The PDK used here is IHP SG13G2 with a modified .lib file: the timing, capacitance and power values were changed, while the .lef, .gds and wire RC files are unchanged. All results below are for the modified .lib, and differ from what the original PDK gives.

## src/rtl/vend_pkg.sv

```systemverilog
// Shared encodings and elaboration-time parameter check for the vending FSM.
package vend_pkg;

  typedef enum logic {
    ST_IDLE   = 1'b0,
    ST_CHANGE = 1'b1
  } state_t;

  localparam int HALF_W = 1;
  localparam int ONE_W  = 2;

  // Credit must hold PRICE-1 plus a double coin (3) without overflow.
  function automatic bit params_ok(int price, int cred_w, int cnt_w);
    return (price >= 1) && (cred_w >= 2) && (cred_w < 31) &&
           ((price + 2) < (1 << cred_w)) && (cnt_w >= 1);
  endfunction

endpackage

```

## src/rtl/vend_sale_cnt.sv

```systemverilog
// Free-running sales counter; wraps silently at 2^CNT_W.
module vend_sale_cnt #(
  parameter int CNT_W = 16
) (
  input  logic             sys_clk,
  input  logic             sys_rst_n,
  input  logic             inc,
  output logic [CNT_W-1:0] cnt
);

  always_ff @(posedge sys_clk or negedge sys_rst_n) begin
    if (!sys_rst_n)  cnt <= '0;
    else if (inc)    cnt <= cnt + CNT_W'(1);
  end

endmodule

```

## src/rtl/vend_fsm_param.sv

```systemverilog
// Single-item vending FSM: accepts 0.5/1 coins, vends at PRICE, pays change
// or refunds serially as 0.5-unit pulses, rejects coins while paying out.
module vend_fsm_param
  import vend_pkg::*;
#(
  parameter int PRICE  = 5,
  parameter int CRED_W = 4,
  parameter int CNT_W  = 16
) (
  input  logic              sys_clk,
  input  logic              sys_rst_n,
  input  logic              pi_half,
  input  logic              pi_one,
  input  logic              pi_cancel,
  output logic              po_cola,
  output logic              po_half,
  output logic              po_reject,
  output logic              po_busy,
  output logic [CRED_W-1:0] po_credit,
  output logic [CNT_W-1:0]  po_sold_cnt
);

  if (!params_ok(PRICE, CRED_W, CNT_W)) begin : g_bad_params
    $error("vend_fsm_param: illegal PRICE/CRED_W/CNT_W combination");
  end

  // One spare bit so credit+coin compares cleanly against PRICE.
  localparam int              SW      = CRED_W + 1;
  localparam logic [SW-1:0]   PRICE_V = SW'(PRICE);

  state_t            state, state_nx;
  logic [CRED_W-1:0] credit, credit_nx;
  logic              cola_nx, half_nx, reject_nx, sale;
  logic [SW-1:0]     coin_v, total;

  assign coin_v = (pi_half ? SW'(HALF_W) : '0) + (pi_one ? SW'(ONE_W) : '0);
  assign total  = SW'(credit) + coin_v;

  always_comb begin
    state_nx  = state;
    credit_nx = credit;
    cola_nx   = 1'b0;
    half_nx   = 1'b0;
    reject_nx = 1'b0;
    sale      = 1'b0;
    case (state)
      ST_IDLE: begin
        if (pi_cancel) begin
          // Cancel wins over a sale: everything inserted so far is refunded.
          if (total != '0) begin
            credit_nx = CRED_W'(total);
            state_nx  = ST_CHANGE;
          end
        end else if (total >= PRICE_V) begin
          cola_nx   = 1'b1;
          sale      = 1'b1;
          credit_nx = CRED_W'(total - PRICE_V);
          if (total != PRICE_V) state_nx = ST_CHANGE;
        end else begin
          credit_nx = CRED_W'(total);
        end
      end
      ST_CHANGE: begin
        half_nx   = 1'b1;
        credit_nx = credit - CRED_W'(1);
        reject_nx = pi_half | pi_one;
        if (credit == CRED_W'(1)) state_nx = ST_IDLE;
      end
    endcase
  end

  always_ff @(posedge sys_clk or negedge sys_rst_n) begin
    if (!sys_rst_n) begin
      state     <= ST_IDLE;
      credit    <= '0;
      po_cola   <= 1'b0;
      po_half   <= 1'b0;
      po_reject <= 1'b0;
    end else begin
      state     <= state_nx;
      credit    <= credit_nx;
      po_cola   <= cola_nx;
      po_half   <= half_nx;
      po_reject <= reject_nx;
    end
  end

  assign po_busy   = (state == ST_CHANGE);
  assign po_credit = credit;

  vend_sale_cnt #(.CNT_W(CNT_W)) u_sale_cnt (
    .sys_clk   (sys_clk),
    .sys_rst_n (sys_rst_n),
    .inc       (sale),
    .cnt       (po_sold_cnt)
  );

endmodule

```

## config.mk

```make
export PLATFORM = ihp-sg13g2
export DESIGN_NAME = vend_fsm_param
export DESIGN_NICKNAME = d
export VERILOG_FILES = /design/src/rtl/vend_pkg.sv /design/src/rtl/vend_sale_cnt.sv /design/src/rtl/vend_fsm_param.sv
export SDC_FILE = /design/constraint.sdc
export NUM_CORES = 1
export LEC_CHECK = 0
export BUFFER_PORTS_ARGS = -buffer_cell sg13g2_buf_2
export CELL_PAD_IN_SITES_DETAIL_PLACEMENT = 0
export CELL_PAD_IN_SITES_GLOBAL_PLACEMENT = 1
export CORE_UTILIZATION = 40
export CTS_BUF_LIST = sg13g2_buf_8
export CTS_CLUSTER_SIZE = 8
export DETAILED_ROUTE_END_ITERATION = 10
export GPL_TIMING_DRIVEN = 0
export LIB_FILES = /design/modified/sg13g2_stdcell_typ_1p20V_25C.lib
export PLACE_DENSITY_LB_ADDON = 0.1
export SKIP_CTS_REPAIR_TIMING = 1
export SYNTH_ARGS = -nofsm -noshare
export SYNTH_HDL_FRONTEND = slang
export SYNTH_SLANG_ARGS = --single-unit
```

## constraint.sdc

```tcl
create_clock -name sys_clk -period 0.8 [get_ports sys_clk]
set_clock_uncertainty 0.05 [all_clocks]
set_input_delay 0.04 -clock sys_clk [delete_from_list [all_inputs] [get_ports sys_clk]]
set_output_delay 0.04 -clock sys_clk [all_outputs]
set_load 0.03 [all_outputs]
```

## ihp-sg13g2_excerpts/config.mk

```make
# From ihp-sg13g2/config.mk (excerpt)
# The design's config.mk overrides what is set with ?=.
export DONT_USE_CELLS += \
sg13g2_lgcp_1 \
sg13g2_sighold \
sg13g2_slgcp_1 \
sg13g2_dfrbp_2
export CORE_MARGIN ?= 17.5
export PLACE_DENSITY ?= 0.65
export MIN_ROUTING_LAYER    ?= Metal2
export MAX_ROUTING_LAYER    ?= Metal5
```

## ihp-sg13g2_excerpts/tech.lef

```lef
# From ihp-sg13g2/lef/sg13g2_tech.lef (excerpt)
LAYER Metal2
  TYPE ROUTING ;
  DIRECTION VERTICAL ;
  PITCH 0.48 ;
  WIDTH 0.20 ;
END Metal2
LAYER Metal3
  TYPE ROUTING ;
  DIRECTION HORIZONTAL ;
  PITCH 0.42 ;
  WIDTH 0.20 ;
END Metal3
LAYER Metal4
  TYPE ROUTING ;
  DIRECTION VERTICAL ;
  PITCH 0.48 ;
  WIDTH 0.20 ;
END Metal4
LAYER Metal5
  TYPE ROUTING ;
  DIRECTION HORIZONTAL ;
  PITCH 0.42 ;
  WIDTH 0.20 ;
END Metal5
# From ihp-sg13g2/lef/sg13g2_stdcell.lef (excerpt)
SITE CoreSite
  CLASS CORE ;
  SIZE 0.48 BY 3.78 ;
END CoreSite
```

## ihp-sg13g2_excerpts/setRC.tcl

```tcl
# From ihp-sg13g2/setRC.tcl (excerpt)
# kohm/um and pF/um, for estimates until the routed wires are extracted.
set_layer_rc -layer Metal2 -resistance 2.53519E-03 -capacitance 1.69121E-04
set_layer_rc -layer Metal3 -resistance 1.54329E-03 -capacitance 1.82832E-04
set_layer_rc -layer Metal4 -resistance 6.31424E-04 -capacitance 1.66454E-04
set_layer_rc -layer Metal5 -resistance 6.84051E-04 -capacitance 8.57431E-05
set_wire_rc -signal -resistance 2.07259E-03 -capacitance 1.73072E-04
set_wire_rc -clock -resistance 2.48603E-03 -capacitance 1.44812E-04
```

## ihp-sg13g2_excerpts/modified/cells.lib

```liberty
/* modified .lib: these are not the original PDK's values */
/* Excerpt of the modified library that the flow read. It holds, for a selection of cell families,
   the type with the most instances after synthesis of the first run. Some cells of the worst setup
   path after synthesis of the first run are included. Delay tables are given for some arcs of that
   path, cut to the rows and columns near its slews and loads. Where several tables fit an arc's
   edges, the slowest sets its delay; tables that set no delay on this path are left out. The other
   tables are samples, cut to their first index points. Everything else is left out. */
/* /design/modified/sg13g2_stdcell_typ_1p20V_25C.lib (modified) */
library (sg13g2_stdcell_typ_1p20V_25C) {
  delay_model : table_lookup;
  capacitive_load_unit (1,pf);
  leakage_power_unit : "1pW";
  time_unit : "1ns";
  voltage_unit : "1V";
  nom_voltage : 1.2;
  power_lut_template (POWER_7x7ds1) {
    variable_1 : input_transition_time;
    variable_2 : total_output_net_capacitance;
  }
  lu_table_template (TIMING_DELAY_7x7ds1) {
    variable_1 : input_net_transition;
    variable_2 : total_output_net_capacitance;
  }
  power_lut_template (passive_POWER_7x1ds1) {
    variable_1 : input_transition_time;
  }
  cell (sg13g2_a21oi_1) {
    area : 9.072;
    cell_leakage_power : 70.9757;
    pin (Y) {
      direction : "output";
      function : "!((A1*A2)+B1)";
      timing () {
        related_pin : "A1";
        timing_sense : negative_unate;
        timing_type : combinational;
        cell_rise (TIMING_DELAY_7x7ds1) {
          index_1 ("0.0186, 0.0966, 0.174");
          index_2 ("0.001, 0.0234");
          values ( \
            "0.0347135, 0.13224", \
            "0.0537594, 0.15626", \
            "0.0641851, 0.176454" \
          );
        }
      }
    }
    pin (A1) {
      direction : "input";
      capacitance : 0.00235086;
    }
    pin (A2) {
      direction : "input";
      capacitance : 0.0023786;
    }
    pin (B1) {
      direction : "input";
      capacitance : 0.00224507;
    }
  }
  cell (sg13g2_and3_1) {
    area : 12.7008;
    cell_leakage_power : 171.595;
    pin (X) {
      direction : "output";
      function : "(A*B*C)";
    }
    pin (A) {
      direction : "input";
      capacitance : 0.00271322;
    }
    pin (B) {
      direction : "input";
      capacitance : 0.00269042;
    }
    pin (C) {
      direction : "input";
      capacitance : 0.00269905;
    }
  }
  cell (sg13g2_and4_1) {
    area : 14.5152;
    pin (X) {
      direction : "output";
      function : "(A*B*C*D)";
      timing () {
        related_pin : "D";
        timing_sense : positive_unate;
        timing_type : combinational;
        cell_rise (TIMING_DELAY_7x7ds1) {
          index_1 ("0.0186, 0.0966");
          index_2 ("0.001, 0.0234");
          values ( \
            "0.103355, 0.164661", \
            "0.124038, 0.185628" \
          );
        }
      }
    }
    pin (A) {
      direction : "input";
      capacitance : 0.00253565;
    }
    pin (B) {
      direction : "input";
      capacitance : 0.0026705;
    }
    pin (C) {
      direction : "input";
      capacitance : 0.00266557;
    }
    pin (D) {
      direction : "input";
      capacitance : 0.00267409;
    }
  }
  cell (sg13g2_buf_1) {
    area : 7.2576;
    cell_leakage_power : 80.5314;
    pin (X) {
      direction : "output";
      function : "A";
    }
    pin (A) {
      direction : "input";
      capacitance : 0.00169754;
    }
  }
  cell (sg13g2_buf_8) {
    area : 23.5872;
    pin (X) {
      direction : "output";
      function : "A";
      timing () {
        related_pin : "A";
        timing_sense : positive_unate;
        timing_type : combinational;
        cell_rise (TIMING_DELAY_7x7ds1) {
          index_1 ("0.0186, 0.0966");
          index_2 ("0.001, 0.1872, 0.312");
          values ( \
            "0.039668, 0.0913848, 0.12253", \
            "0.0665117, 0.119063, 0.150103" \
          );
        }
      }
    }
    pin (A) {
      direction : "input";
      capacitance : 0.00642433;
    }
  }
  cell (sg13g2_dfrbpq_1) {
    area : 48.9888;
    cell_leakage_power : 321.625;
    pin (Q) {
      direction : "output";
      function : "IQ";
      timing () {
        related_pin : "CLK";
        timing_sense : non_unate;
        timing_type : rising_edge;
        cell_rise (TIMING_DELAY_7x7ds1) {
          index_1 ("0.0186, 0.0966");
          index_2 ("0.0234, 0.039");
          values ( \
            "0.137365, 0.164221", \
            "0.161015, 0.187943" \
          );
        }
      }
    }
    pin (CLK) {
      direction : "input";
      capacitance : 0.00238192;
      internal_power () {
        rise_power (passive_POWER_7x1ds1) {
          index_1 ("0.0186, 0.0966");
          values ( \
            "0.00695948, 0.00671611" \
          );
        }
      }
    }
    pin (D) {
      direction : "input";
      capacitance : 0.00122087;
    }
    pin (RESET_B) {
      direction : "input";
      capacitance : 0.00437453;
    }
    ff (IQ,IQN) {
      clear : "RESET_B'";
      clocked_on : "CLK";
      next_state : "D";
    }
  }
  cell (sg13g2_inv_1) {
    area : 5.4432;
    cell_leakage_power : 66.1534;
    pin (Y) {
      direction : "output";
      function : "!(A)";
      timing () {
        related_pin : "A";
        timing_sense : negative_unate;
        timing_type : combinational;
        cell_rise (TIMING_DELAY_7x7ds1) {
          index_1 ("0.0186, 0.0966");
          index_2 ("0.001, 0.0234");
          values ( \
            "0.0160405, 0.0662196", \
            "0.0310701, 0.0993556" \
          );
        }
      }
    }
    pin (A) {
      direction : "input";
      capacitance : 0.0025807;
    }
  }
  cell (sg13g2_nand2_1) {
    area : 7.2576;
    cell_leakage_power : 90.1826;
    pin (Y) {
      direction : "output";
      function : "!(A*B)";
    }
    pin (A) {
      direction : "input";
      capacitance : 0.00277049;
    }
    pin (B) {
      direction : "input";
      capacitance : 0.002859;
    }
  }
  cell (sg13g2_nand4_1) {
    area : 10.8864;
    pin (Y) {
      direction : "output";
      function : "!(A*B*C*D)";
      timing () {
        related_pin : "C";
        timing_sense : negative_unate;
        timing_type : combinational;
        cell_fall (TIMING_DELAY_7x7ds1) {
          index_1 ("0.0186, 0.0966, 0.174");
          index_2 ("0.001, 0.0234, 0.039");
          values ( \
            "0.0593923, 0.192835, 0.284716", \
            "0.07863, 0.215327, 0.30752", \
            "0.0920722, 0.234878, 0.327591" \
          );
        }
      }
    }
    pin (A) {
      direction : "input";
      capacitance : 0.00275619;
    }
    pin (B) {
      direction : "input";
      capacitance : 0.00288993;
    }
    pin (C) {
      direction : "input";
      capacitance : 0.00290791;
    }
    pin (D) {
      direction : "input";
      capacitance : 0.00287937;
    }
  }
  cell (sg13g2_nor2_1) {
    area : 7.2576;
    cell_leakage_power : 60.5342;
    pin (Y) {
      direction : "output";
      function : "!(A+B)";
      internal_power () {
        related_pin : "B";
        rise_power (POWER_7x7ds1) {
          index_1 ("0.0186, 0.0966, 0.174");
          index_2 ("0.001, 0.0234");
          values ( \
            "0.00130969, 0.00155465", \
            "0.00126078, 0.00140614", \
            "0.00135113, 0.00139317" \
          );
        }
      }
    }
    pin (A) {
      direction : "input";
      capacitance : 0.00243254;
    }
    pin (B) {
      direction : "input";
      capacitance : 0.00233525;
    }
  }
  cell (sg13g2_nor3_2) {
    area : 16.3296;
    pin (Y) {
      direction : "output";
      function : "!(A+B+C)";
      timing () {
        related_pin : "C";
        timing_sense : negative_unate;
        timing_type : combinational;
        cell_rise (TIMING_DELAY_7x7ds1) {
          index_1 ("0.0966, 0.174, 0.3294");
          index_2 ("0.001, 0.0468");
          values ( \
            "0.0618794, 0.251727", \
            "0.0745741, 0.278969", \
            "0.0920153, 0.331799" \
          );
        }
      }
    }
    pin (A) {
      direction : "input";
      capacitance : 0.00460775;
    }
    pin (B) {
      direction : "input";
      capacitance : 0.00460144;
    }
    pin (C) {
      direction : "input";
      capacitance : 0.00445748;
    }
  }
  cell (sg13g2_o21ai_1) {
    area : 9.072;
    cell_leakage_power : 110.177;
    pin (Y) {
      direction : "output";
      function : "!((A1+A2)*B1)";
      timing () {
        related_pin : "A1";
        timing_sense : negative_unate;
        timing_type : combinational;
        cell_rise (TIMING_DELAY_7x7ds1) {
          index_1 ("0.0186, 0.0966, 0.174");
          index_2 ("0.001, 0.0234, 0.039");
          values ( \
            "0.0380997, 0.127467, 0.188661", \
            "0.0543485, 0.145938, 0.207293", \
            "0.0649139, 0.161746, 0.223325" \
          );
        }
      }
    }
    pin (A1) {
      direction : "input";
      capacitance : 0.00276467;
    }
    pin (A2) {
      direction : "input";
      capacitance : 0.00273929;
    }
    pin (B1) {
      direction : "input";
      capacitance : 0.0026319;
    }
  }
  cell (sg13g2_or2_1) {
    area : 9.072;
    cell_leakage_power : 73.5328;
    pin (X) {
      direction : "output";
      function : "(A+B)";
      timing () {
        related_pin : "A";
        timing_sense : positive_unate;
        timing_type : combinational;
        cell_rise (TIMING_DELAY_7x7ds1) {
          index_1 ("0.0186, 0.0966");
          index_2 ("0.001, 0.0234, 0.039");
          values ( \
            "0.047348, 0.102766, 0.13925", \
            "0.0785655, 0.134424, 0.170952" \
          );
        }
      }
    }
    pin (A) {
      direction : "input";
      capacitance : 0.00249344;
    }
    pin (B) {
      direction : "input";
      capacitance : 0.00232009;
    }
  }
  cell (sg13g2_xnor2_1) {
    area : 14.5152;
    cell_leakage_power : 134.389;
    pin (Y) {
      direction : "output";
      function : "!(A^B)";
      timing () {
        related_pin : "B";
        timing_sense : positive_unate;
        timing_type : combinational;
        when : "A";
        cell_fall (TIMING_DELAY_7x7ds1) {
          index_1 ("0.0186, 0.0966");
          index_2 ("0.001, 0.0234, 0.039");
          values ( \
            "0.0546743, 0.124024, 0.172377", \
            "0.0790081, 0.150192, 0.198712" \
          );
        }
      }
      internal_power () {
        related_pin : "B";
        rise_power (POWER_7x7ds1) {
          index_1 ("0.0186, 0.0966");
          index_2 ("0.001, 0.0234, 0.039");
          values ( \
            "0.00540917, 0.00538669, 0.00526397", \
            "0.00517988, 0.00528708, 0.00526103" \
          );
        }
      }
    }
    pin (A) {
      direction : "input";
      capacitance : 0.00455365;
    }
    pin (B) {
      direction : "input";
      capacitance : 0.00412153;
    }
  }
}
```

# results with the modified .lib
* The excerpt's cells in the synthesized netlist of the first run *
instances and area
  library cell      number  total area (µm²)
  dfrbpq_1          24      1175.7
  xnor2_1           15      217.7
  nor2_1            15      108.9
  nand2_1           13      94.3
  inv_1             8       43.5
  a21oi_1           7       63.5
  o21ai_1           7       63.5
  nand4_1           4       43.5
  and3_1            3       38.1
  buf_1             3       21.8
  and4_1            2       29.0
  or2_1             2       18.1
  buf_8             1       23.6
  nor3_2            1       16.3
  other types (14)  39      417.3
  total             144     2375.0

* Slew, load and delay along the worst setup path after synthesis of the first run *
OpenSTA, ideal clock, no wires.

launch
  path type = reg2reg
  launch clock arrival = 0.0000 ns

arcs
  library cell  pins      edge in and out  input slew (ns)  fanout  load capacitance (pF)  cell delay (ns)  arrival at the output (ns)
  dfrbpq_1      CLK to Q  rise to rise     0.0000           3       0.0377                 0.1563           0.1563
  nand4_1       D to Y    rise to fall     0.0994           3       0.0088                 0.1298           0.2861
  nor3_2        C to Y    fall to rise     0.1071           1       0.0027                 0.0708           0.3570
  and4_1        D to X    rise to rise     0.0608           1       0.0065                 0.1297           0.4867
  buf_8         A to X    rise to rise     0.0389           10      0.0304                 0.0549           0.5415
  nand4_1       C to Y    rise to fall     0.0209           1       0.0041                 0.0785           0.6200
  xnor2_1       B to Y    fall to fall     0.0720           1       0.0012                 0.0720           0.6920

at the end point
  arrival time = 0.6920 ns
  data required time = 0.6754 ns
  slack = -0.0166 ns

# results with the modified .lib
==> impl_metrics.csv, run 1 <==
group,metric,value,unit
status,status,"finished, violations left",
status,violations,"setup timing",
placed_design,hpwl,3330,µm
timing,finalCritPeriodShare,103,%
cts,path_clk_slew,20,ps
critical_path,critPathLaunchType,"flop",
finish,area_growth,27.5,%
logic_synthesis,synth_nets,149,
hold_path,hp-class,"in -> async",
timing,slew_viol_final,0,
global_routing,grt_antenna_before_repair,0,
flow_run,maxCapViolCount,0,
detailed_routing,wl_per_cell,22.0,µm
cts,cts_root_buf,"buf_8",
floorplan,dieArea,0.0126,mm²
logic_synthesis,synth-xor-area-share,11.6,%
global_routing,grt_usage,5.02,%
logic_synthesis,yosys_warnings,1,
logic_synthesis,synth.most_common_cell,"dfrbpq_1",
global_routing,grt_pass1_wl,6930,µm
floorplan,row_count,20,
detailed_routing,wl_metal2,2490,µm
cts,cts_buffers,5,
floorplan,die_h,112,µm
floorplan,core_area,0.00577,mm²
critical_path,crit_slowest_cell,"nand4_1",
detailed_routing,viasPerCell,5.57,
pwr,p_leak,0.176,µW
cts,clk_latency,90,ps
pwr,max-vdd-ir-drop,13.0,mV
floorplan,fp.dieW,112,µm
placed_design,dp_cells,179,
critical_path,critPathRequiredTime,770,ps
critical_path,cp_num_buf_inv,2,
cts,htree_levels,2,
global_routing,first_global_vias,1116,
logic_synthesis,synth_commonest_cells,"dfrbpq_1 (24), nor2_1 (15), xnor2_1 (15), nand2_1 (13), inv_1 (8)",
logic_synthesis,synthSimpleGateAreaFrac,23.8,%
cts,cts_buffer_depth,2,
timing,fmax,1.22,GHz
logic_synthesis,netlist_area,0.00238,mm²
finish,nets,209,
global_routing,overflow,0,
logic_synthesis,yosys-mux-area-fraction,0,%
detailed_routing,wl_metal4,21,µm
critical_path,path_cells,"nand4_1, nor3_2, and4_1, buf_8, buf_16, nand4_1, xnor2_1",
floorplan,nWellTaps,0,
logic_synthesis,syn_avg_cell_area,16.5,µm²
floorplan,start_util,41.2,%
logic_synthesis,ys.flop_type,"dfrbpq_1",
detailed_routing,drc,0,
timing,grt_setup_unrepaired,"true",
finish,stdcell_area,0.00303,mm²
timing,tightest_slew,147,ps
detailed_routing,drtPass1Iterations,4,
placed_design,gp_congestion,0.472,
finish,utilization,52.5,%
logic_synthesis,yosysTopAreaCellShare,49.5,%
floorplan,ios,29,
finish,stdcell_count,205,
timing,hold_viol_final,0,
logic_synthesis,synthCells,144,
logic_synthesis,synth_comb_area_leader,"simple AND/OR/NAND/NOR gates",
detailed_routing,drtAntennaViolNets,0,
detailed_routing,wl,4520,µm
cts,cts_tree,"done",
critical_path,cpPeakStageDelay,120,ps
timing,setup_viol,5,
timing,drv_fanout,0,
logic_synthesis,synth_cell_type_count,28,
pwr,total_power,3650,µW
critical_path,crit_family,"simple AND/OR/NAND/NOR gates",
detailed_routing,num_vias,1141,
critical_path,critPathKind,"reg -> reg",
logic_synthesis,yosysTopAreaCell,"dfrbpq_1",
critical_path,crit_fanout,8,
detailed_routing,metal3WireLength,2000,µm
placed_design,portBuffers,27,
timing,tns,-60.8,ps
critical_path,cp.arrival,790,ps
logic_synthesis,synth_compound_area_share,10.3,%
finish,final_layout_size_suffix_gt1_share,24.9,%
timing,min_period,821,ps
global_routing,grt_max_degree,9,
logic_synthesis,synthTopCellsByArea,"dfrbpq_1 (50%), xnor2_1 (9.2%), nor2_1 (4.6%), nand2_1 (4.0%), a21o_1 (2.7%)",
detailed_routing,drt_iter0_drc,96,
logic_synthesis,ys_ff_latch,24,
finish,diodes,0,
pwr,power.density,1200,mW/mm²
logic_synthesis,yosysSeqAreaShare,49.5,%
placed_design,place_area,0.00268,mm²
timing,slew_headroom,94.1,%
critical_path,worstSetupEndpointType,"flop",
critical_path,path_common_cell,"nand4_1",
timing,setup_ws,-20.6,ps
cts,cts_sinks,24,
## per-stage QoR
stage | hold slack, ps | worst slack, ps
after CTS | 82.2 | -168
final | 83.2 | -20.6
after global placement | 81.9 | -19.6
after global routing | 92.9 | -73.6
after detailed placement | 91.1 | -157
after floorplan | 50.1 | 1.86
## state kept, by name, indices dropped and copies added (netlist names)
name            cells
u_sale_cnt.cnt     16
po_half             1
po_reject           1
po_credit           4
po_cola             1
po_busy             1
## cell usage in the layout (no fill, tap or decap), drive strengths merged
cell type / netlist / final
a21o: 5 / 5
a21oi: 7 / 7
a221oi: 3 / 3
a22oi: 1 / 1
and2: 3 / 3
and3: 3 / 3
and4: 2 / 2
buf: 6 / 64
dfrbpq: 24 / 24
inv: 9 / 12
nand2: 13 / 13
nand2b: 4 / 4
nand3: 5 / 5
nand3b: 1 / 1
nand4: 4 / 4
nor2: 15 / 15
nor2b: 2 / 2
nor3: 8 / 8
nor4: 1 / 1
o21ai: 7 / 7
or2: 2 / 2
xnor2: 15 / 15
xor2: 4 / 4
## path summary, 6_finish.rpt
| check | start | to | slack [ps] | cells after the start |
|---|---|---|---|---|
| max | u_sale_cnt.cnt[3] | u_sale_cnt.cnt[15] | -20 | 7 |
| min | sys_rst_n | u_sale_cnt.cnt[9] | 80 | 2 |
| max reg2reg | u_sale_cnt.cnt[3] | u_sale_cnt.cnt[15] | -20 | 7 |
| min reg2reg | po_busy | po_half | 100 | 0 |
| max in group asynchronous | sys_rst_n | u_sale_cnt.cnt[4] | 300 | 4 |
| min in group sys_clk | po_busy | po_half | 100 | 0 |
## cells by family (layout without fill, tap and decap cells)
kind of cell | after synthesis | in the layout
buf+inv | 15 | 76
simple gates | 63 | 63
xor+xnor | 19 | 19
compound gates | 23 | 23
flops | 24 | 24
## routing by layer
| metal | vias to the layer above | GRT usage, % | part of all wire (%) |
|---|---|---|---|
| Metal1 | 633 | - | - |
| Metal2 | 498 | 13.0 | 55 |
| Metal3 | 10 | 7.77 | 44 |
| Metal4 | 0 | 0 | 0.46 |
| Metal5 | - | 0 | 0 |
## where the power goes
group / internal [µW] / switching [µW]
sequential: 1300 / 155
clock: 499 / 253
combinational: 558 / 886
## area by class of cell
type | count | area (µm²)
fillers | 333 | 2740
flip-flops and latches | 24 | 1180
multi-input cells | 105 | 1110
repair buffers | 53 | 483
clock buffers | 5 | 118
plain buffers | 6 | 65.3
inverters | 9 | 50.8
clock inverters | 3 | 16.3
(Power assumes the default switching activity.)
==> run 2: changes to the inputs <==
ABC_AREA = 1   (was default)
CORE_UTILIZATION = 38   (was 40)
PLACE_DENSITY_LB_ADDON = 0.05   (was 0.1)
# results with the modified .lib
==> run 2 against run 1 <==
Against the previous run: cell count down 1.5%; synthesized cell count down 4.2%; non-clock buffer count up 1; fmax down 13%; largest cell class unchanged; the flow still finishes with violations (setup timing).
==> impl_metrics.csv, run 2 <==
group,metric,value,unit
pwr,max-vdd-ir-drop,11.4,mV
cts,cts_buffers,5,
detailed_routing,wl_per_cell,21.0,µm
floorplan,die_h,112,µm
logic_synthesis,syn_avg_cell_area,16.2,µm²
detailed_routing,drtPass1Iterations,4,
placed_design,hpwl,3020,µm
detailed_routing,wl_metal4,91,µm
global_routing,grt_antenna_before_repair,0,
timing,grt_setup_unrepaired,"true",
finish,final_layout_size_suffix_gt1_share,30.7,%
logic_synthesis,synthCells,138,
status,violations,"setup timing",
timing,setup_ws,-148,ps
critical_path,critPathKind,"reg -> reg",
floorplan,fp.dieW,112,µm
detailed_routing,viasPerCell,5.25,
finish,stdcell_area,0.00290,mm²
cts,cts_root_buf,"buf_8",
critical_path,r2r-start,"po_credit[1]",
placed_design,dp_cells,170,
floorplan,ios,29,
logic_synthesis,synth_commonest_cells,"dfrbpq_1 (24), inv_1 (21), nand2_1 (17), nor2_1 (12), xnor2_1 (11)",
detailed_routing,wl_metal2,2280,µm
global_routing,first_global_vias,1045,
critical_path,crit_slowest_cell,"dfrbpq_2",
logic_synthesis,synth_nets,143,
critical_path,cp_num_buf_inv,6,
floorplan,dieArea,0.0125,mm²
critical_path,r2r-end,"po_credit[3]",
placed_design,portBuffers,28,
placed_design,gp_congestion,0.473,
critical_path,crit_family,"buffers and inverters",
logic_synthesis,synthTopCellsByArea,"dfrbpq_1 (53%), xnor2_1 (7.1%), nand2_1 (5.5%), xor2_1 (5.2%), inv_1 (5.1%)",
logic_synthesis,yosysSeqAreaShare,52.6,%
logic_synthesis,yosys_warnings,1,
floorplan,nWellTaps,0,
pwr,p_leak,0.162,µW
logic_synthesis,synth_cell_type_count,20,
cts,htree_levels,2,
timing,min_period,948,ps
finish,largest_register_ffs,16,
logic_synthesis,yosysTopAreaCell,"dfrbpq_1",
pwr,total_power,3720,µW
cts,clk_latency,90,ps
timing,slew_viol_final,0,
timing,hold_viol_final,0,
placed_design,place_area,0.00255,mm²
finish,layout_common_cells,"buf_2 (31), buf_1 (28), inv_1 (22)",
finish,area_growth,29.7,%
critical_path,worstSetupEndpointType,"flop",
hold_path,holdPathEnd,"po_reject",
detailed_routing,wl,4240,µm
logic_synthesis,yosysTopAreaCellShare,52.6,%
detailed_routing,metal3WireLength,1870,µm
cts,cts_buffer_depth,2,
timing,slew_headroom,94.1,%
logic_synthesis,ys.flop_type,"dfrbpq_1",
flow_run,maxCapViolCount,0,
detailed_routing,drt_iter0_drc,27,
critical_path,critPathRequiredTime,770,ps
hold_path,hp-class,"in -> reg",
floorplan,row_count,19,
critical_path,regToRegSetupSlack,-150,ps
global_routing,grt_max_degree,9,
critical_path,reg2reg_depth,13,
global_routing,grt_usage,4.67,%
detailed_routing,num_vias,1060,
critical_path,path_common_cell,"buf_1",
logic_synthesis,netlist_area,0.00223,mm²
hold_path,hold_start,"pi_one",
finish,diodes,0,
pwr,power.density,1280,mW/mm²
timing,tightest_slew,148,ps
timing,tns,-1860,ps
floorplan,start_util,40.7,%
detailed_routing,drtAntennaViolNets,0,
critical_path,critPathLaunchType,"flop",
status,status,"finished, violations left",
timing,fmax,1.05,GHz
floorplan,core_area,0.00548,mm²
cts,cts_tree,"done",
critical_path,crit_fanout,4,
logic_synthesis,synth.most_common_cell,"dfrbpq_1",
finish,stdcell_count,202,
critical_path,cp.arrival,920,ps
cts,path_clk_slew,20,ps
finish,layout_commonest_cell,"buf_2",
finish,nets,208,
cts,cts_sinks,24,
critical_path,cpPeakStageDelay,110,ps
timing,drv_fanout,0,
logic_synthesis,ys_ff_latch,24,
finish,utilization,52.9,%
global_routing,overflow,0,
timing,finalCritPeriodShare,118,%
timing,setup_viol,21,
critical_path,path_cells,"buf_8, nor2_2, o21ai_1, xnor2_1, buf_1, buf_1, buf_1, buf_1, buf_2, nor2_2, xor2_1, a21oi_1, a21oi_1",
finish,regMostFlops,"u_sale_cnt.cnt",
detailed_routing,drc,0,
hold_path,holdPathStages,3,
global_routing,grt_pass1_wl,6320,µm
==> run 2: cell types whose count changed in the layout (fill, tap and decap cells not counted), sizes merged, moves of 3 or more <==
cell / before / now
nand2: 13 / 18
xnor2: 15 / 11
xor2: 4 / 8
o21ai: 7 / 10
and2: 3 / 0
inv: 12 / 23
a21o: 5 / 0
and3: 3 / 0
nand2b: 4 / 1
nor3: 8 / 5
==> run 2: cells by family after synthesis <==
logic type,share of synthesized area [%]
flops,52.6
simple gates,19.0
compound gates,8.45
xor+xnor,12.3
buf+inv,7.55
==> run 2: power by group <==
| part | internal [µW] | switching, µW | total [µW] |
|---|---|---|---|
| logic | 638 | 922 | 1560 |
| clock network | 492 | 247 | 739 |
| registers | 1260 | 155 | 1420 |
| total | 2390 | 1320 | 3720 |
==> run 2: worst max path at each step <==
stage / cells after the start / start / end
2_1_floorplan: 10 / po_credit[1] / u_sale_cnt.cnt[14]
3_3_place_gp: 10 / po_credit[0] / u_sale_cnt.cnt[14]
3_5_place_dp: 10 / po_credit[0] / u_sale_cnt.cnt[14]
4_1_cts: 10 / po_credit[0] / u_sale_cnt.cnt[14]
5_1_grt: 13 / po_credit[1] / po_credit[3]
6_report: 13 / po_credit[1] / po_credit[3]
==> run 2: layout make-up <==
cell class	instances	area, µm²
timing repair buffer	59	484
fill	327	2580
clock inverter	1	5.44
sequential	24	1190
multi-input combinational	90	954
clock buffer	5	118
inverter	22	125
buffer	1	23.6
==> run 2: worst register-to-register path, stage delays in order (launching register included) <==
cell      delay (ps)
dfrbpq_2         110
buf_8             50
nor2_2            20
o21ai_1           90
xnor2_1          100
buf_1             60
buf_1             40
buf_1             50
buf_1             50
buf_2             50
nor2_2            50
xor2_1            70
a21oi_1           40
a21oi_1           40
==> run 2: metrics by stage <==
step | setup WS [ps] | hold WS, ps
after CTS | -231 | 28.7
final | -148 | 33.5
after global placement | -203 | 117
after floorplan | -79.7 | 50.1
after global routing | -229 | 35.4
after detailed placement | -226 | 117
==> run 2: metal layers <==
layer / GRT usage, % / up-vias / share of wire, %
Metal2: 11.3 / 452 / 54
Metal1: - / 593 / -
Metal3: 7.83 / 15 / 44
Metal4: 0 / 0 / 2.1
Metal5: 0 / - / 0
==> run 3: changes to the inputs <==
CTS_BUF_LIST = default   (was sg13g2_buf_8)
# results with the modified .lib
==> run 3 against run 2 <==
Against the previous run: the run still ends with setup timing unresolved; sequential share of layout area is 0.15 points higher; first-iteration DRC count up 93%; die area did not move; flip-flop and latch count unchanged; global-route usage barely moved; wire length increased by 0.59%; hold slack better by 15 ps; via count increased by 0.94%; power down 6.2%; register-to-register slack about the same; count of clock-buffer cells in the layout rose by 1; setup slack got worse by 5.9 ps; critical path type unchanged; largest cell class unchanged.
==> impl_metrics.csv, run 3 (synthesis gave the netlist of run 2 again) <==
group,metric,value,unit
status,status,"finished, violations left",
status,violations,"setup timing",
detailed_routing,metal3WireLength,1860,µm
critical_path,crit_fanout,4,
timing,drv_fanout,0,
finish,largest_register_ffs,16,
timing,finalCritPeriodShare,119,%
critical_path,critPathLaunchType,"flop",
placed_design,place_area,0.00255,mm²
timing,min_period,954,ps
finish,diodes,0,
detailed_routing,wl,4270,µm
finish,layout_common_cells,"buf_2 (31), buf_1 (29), inv_1 (21)",
critical_path,crit_family,"buffers and inverters",
cts,cts_sinks,24,
pwr,power_switching,1300,µW
detailed_routing,drc,0,
finish,final_layout_size_suffix_gt1_share,30.4,%
floorplan,row_count,19,
detailed_routing,viasPerCell,5.25,
detailed_routing,num_vias,1070,
timing,setup_ws,-154,ps
detailed_routing,wl_metal4,61,µm
pwr,max-vdd-ir-drop,11.4,mV
global_routing,grt_max_degree,9,
placed_design,dp_cells,170,
cts,htree_levels,2,
cts,cts_buffer_depth,2,
pwr,combPwrFrac,45.6,%
finish,stdcell_count,204,
finish,nets,210,
placed_design,hpwl,3020,µm
floorplan,ios,29,
critical_path,cp.arrival,950,ps
pwr,intPower,2180,µW
timing,slew_viol_final,0,
floorplan,core_area,0.00548,mm²
global_routing,first_global_vias,1051,
global_routing,grt_antenna_before_repair,0,
finish,n_fill_cell,330,
cts,cts_root_buf,"buf_4",
detailed_routing,drtPass1Iterations,4,
finish,regMostFlops,"u_sale_cnt.cnt",
finish,stdcell_area,0.00289,mm²
detailed_routing,drtAntennaViolNets,0,
floorplan,fp.dieW,112,µm
cts,cts_tree,"done",
critical_path,path_common_cell,"buf_1",
timing,tightest_slew,151,ps
cts,cts_buffers,5,
detailed_routing,wl_metal2,2350,µm
critical_path,critPathRequiredTime,800,ps
timing,setup_viol,21,
finish,area_growth,29.2,%
timing,fmax,1.05,GHz
critical_path,critPathKind,"reg -> reg",
floorplan,die_h,112,µm
global_routing,grt_pass1_wl,6350,µm
global_routing,overflow,0,
critical_path,path_cells,"buf_8, nor2_2, o21ai_1, xnor2_1, buf_1, buf_1, buf_1, buf_1, buf_2, nor2_2, xor2_1, a21oi_1, a21oi_1",
hold_path,hp-class,"in -> reg",
critical_path,crit_slowest_cell,"dfrbpq_2",
global_routing,grt_usage,4.65,%
placed_design,portBuffers,28,
floorplan,nWellTaps,0,
floorplan,dieArea,0.0125,mm²
detailed_routing,drt_iter0_drc,52,
hold_path,holdPathStages,4,
flow_run,maxCapViolCount,0,
finish,utilization,52.7,%
finish,layout_commonest_cell,"buf_2",
critical_path,r2r-end,"po_credit[3]",
floorplan,start_util,40.7,%
placed_design,gp_congestion,0.473,
pwr,pwr-share-clk,13.7,%
cts,clk_latency,130,ps
pwr,netSwitchingFraction,37.4,%
cts,path_clk_slew,30,ps
timing,hold_viol_final,0,
pwr,power.density,1210,mW/mm²
critical_path,cp_num_buf_inv,6,
critical_path,reg2reg_depth,13,
critical_path,regToRegSetupSlack,-150,ps
hold_path,hold_start,"pi_cancel",
pwr,p_leak,0.162,µW
pwr,pwr-share-seq,40.7,%
detailed_routing,wl_per_cell,20.9,µm
hold_path,holdPathEnd,"po_credit[2]",
critical_path,r2r-start,"po_credit[1]",
critical_path,cpPeakStageDelay,120,ps
critical_path,crit_path_start,"po_credit[1]",
critical_path,worstSetupEndpointType,"flop",
timing,grt_setup_unrepaired,"true",
timing,slew_headroom,94.0,%
-- run 3: cell types whose count changed in the layout (fill, tap and decap cells not counted) --
cell,change
inv_1,-1
buf_4,+5
dlygate4sd3_1,+2
buf_8,-5
buf_1,+1
-- run 3: layout make-up --
cell class | instances | area [µm²] | area share, %
multi-input combinational | 90 | 954 | 33.1
clock buffer | 6 | 79.8 | 2.77
timing repair buffer | 61 | 517 | 17.9
sequential | 24 | 1190 | 41.1
buffer | 1 | 23.6 | 0.817
inverter | 22 | 125 | 4.34
-- run 3: metal layers --
| layer | up-vias | share of wire [%] | track usage, % |
|---|---|---|---|
| Metal1 | 592 | - | - |
| Metal2 | 464 | 55 | 11.3 |
| Metal3 | 14 | 44 | 7.74 |
| Metal5 | - | 0 | 0 |
| Metal4 | 0 | 1.4 | 0 |
-- run 3: worst reg2reg max path, stage delays in order, from the launching register on --
cell and delay (ps):
dfrbpq_2 120, buf_8 50, nor2_2 20, o21ai_1 90, xnor2_1 100, buf_1 60
buf_1 50, buf_1 50, buf_1 50, buf_2 50, nor2_2 50, xor2_1 70
a21oi_1 40, a21oi_1 50
-- run 3: metrics by stage --
stage               hold slack (ps)  worst slack [ps]  total power (µW)  TNS [ps]
global route                   41.1              -232              3770     -3580
detailed placement              117              -226              2720     -2340
CTS                           -5.93              -232              3230     -2540
global placement                117              -203              2700     -2340
finish                         48.9              -154              3490     -1900
floorplan                      50.1             -79.7              2300      -396
-- run 3: worst max path at each step --
| stage | endpoint | cells after the start |
|---|---|---|
| floorplan | u_sale_cnt.cnt[14] | 10 |
| global placement | u_sale_cnt.cnt[14] | 10 |
| detailed placement | u_sale_cnt.cnt[14] | 10 |
| CTS | u_sale_cnt.cnt[14] | 10 |
| global route | po_credit[3] | 13 |
| finish | po_credit[3] | 13 |
-- run 3: power by group through the flow --
stage / clock network, µW / logic (µW) / registers [µW]
detailed placement: 0 / 1300 / 1420
global placement: 0 / 1300 / 1400
floorplan: 0 / 670 / 1630
CTS: 499 / 1320 / 1410
global route: 543 / 1770 / 1450
finish: 479 / 1590 / 1420
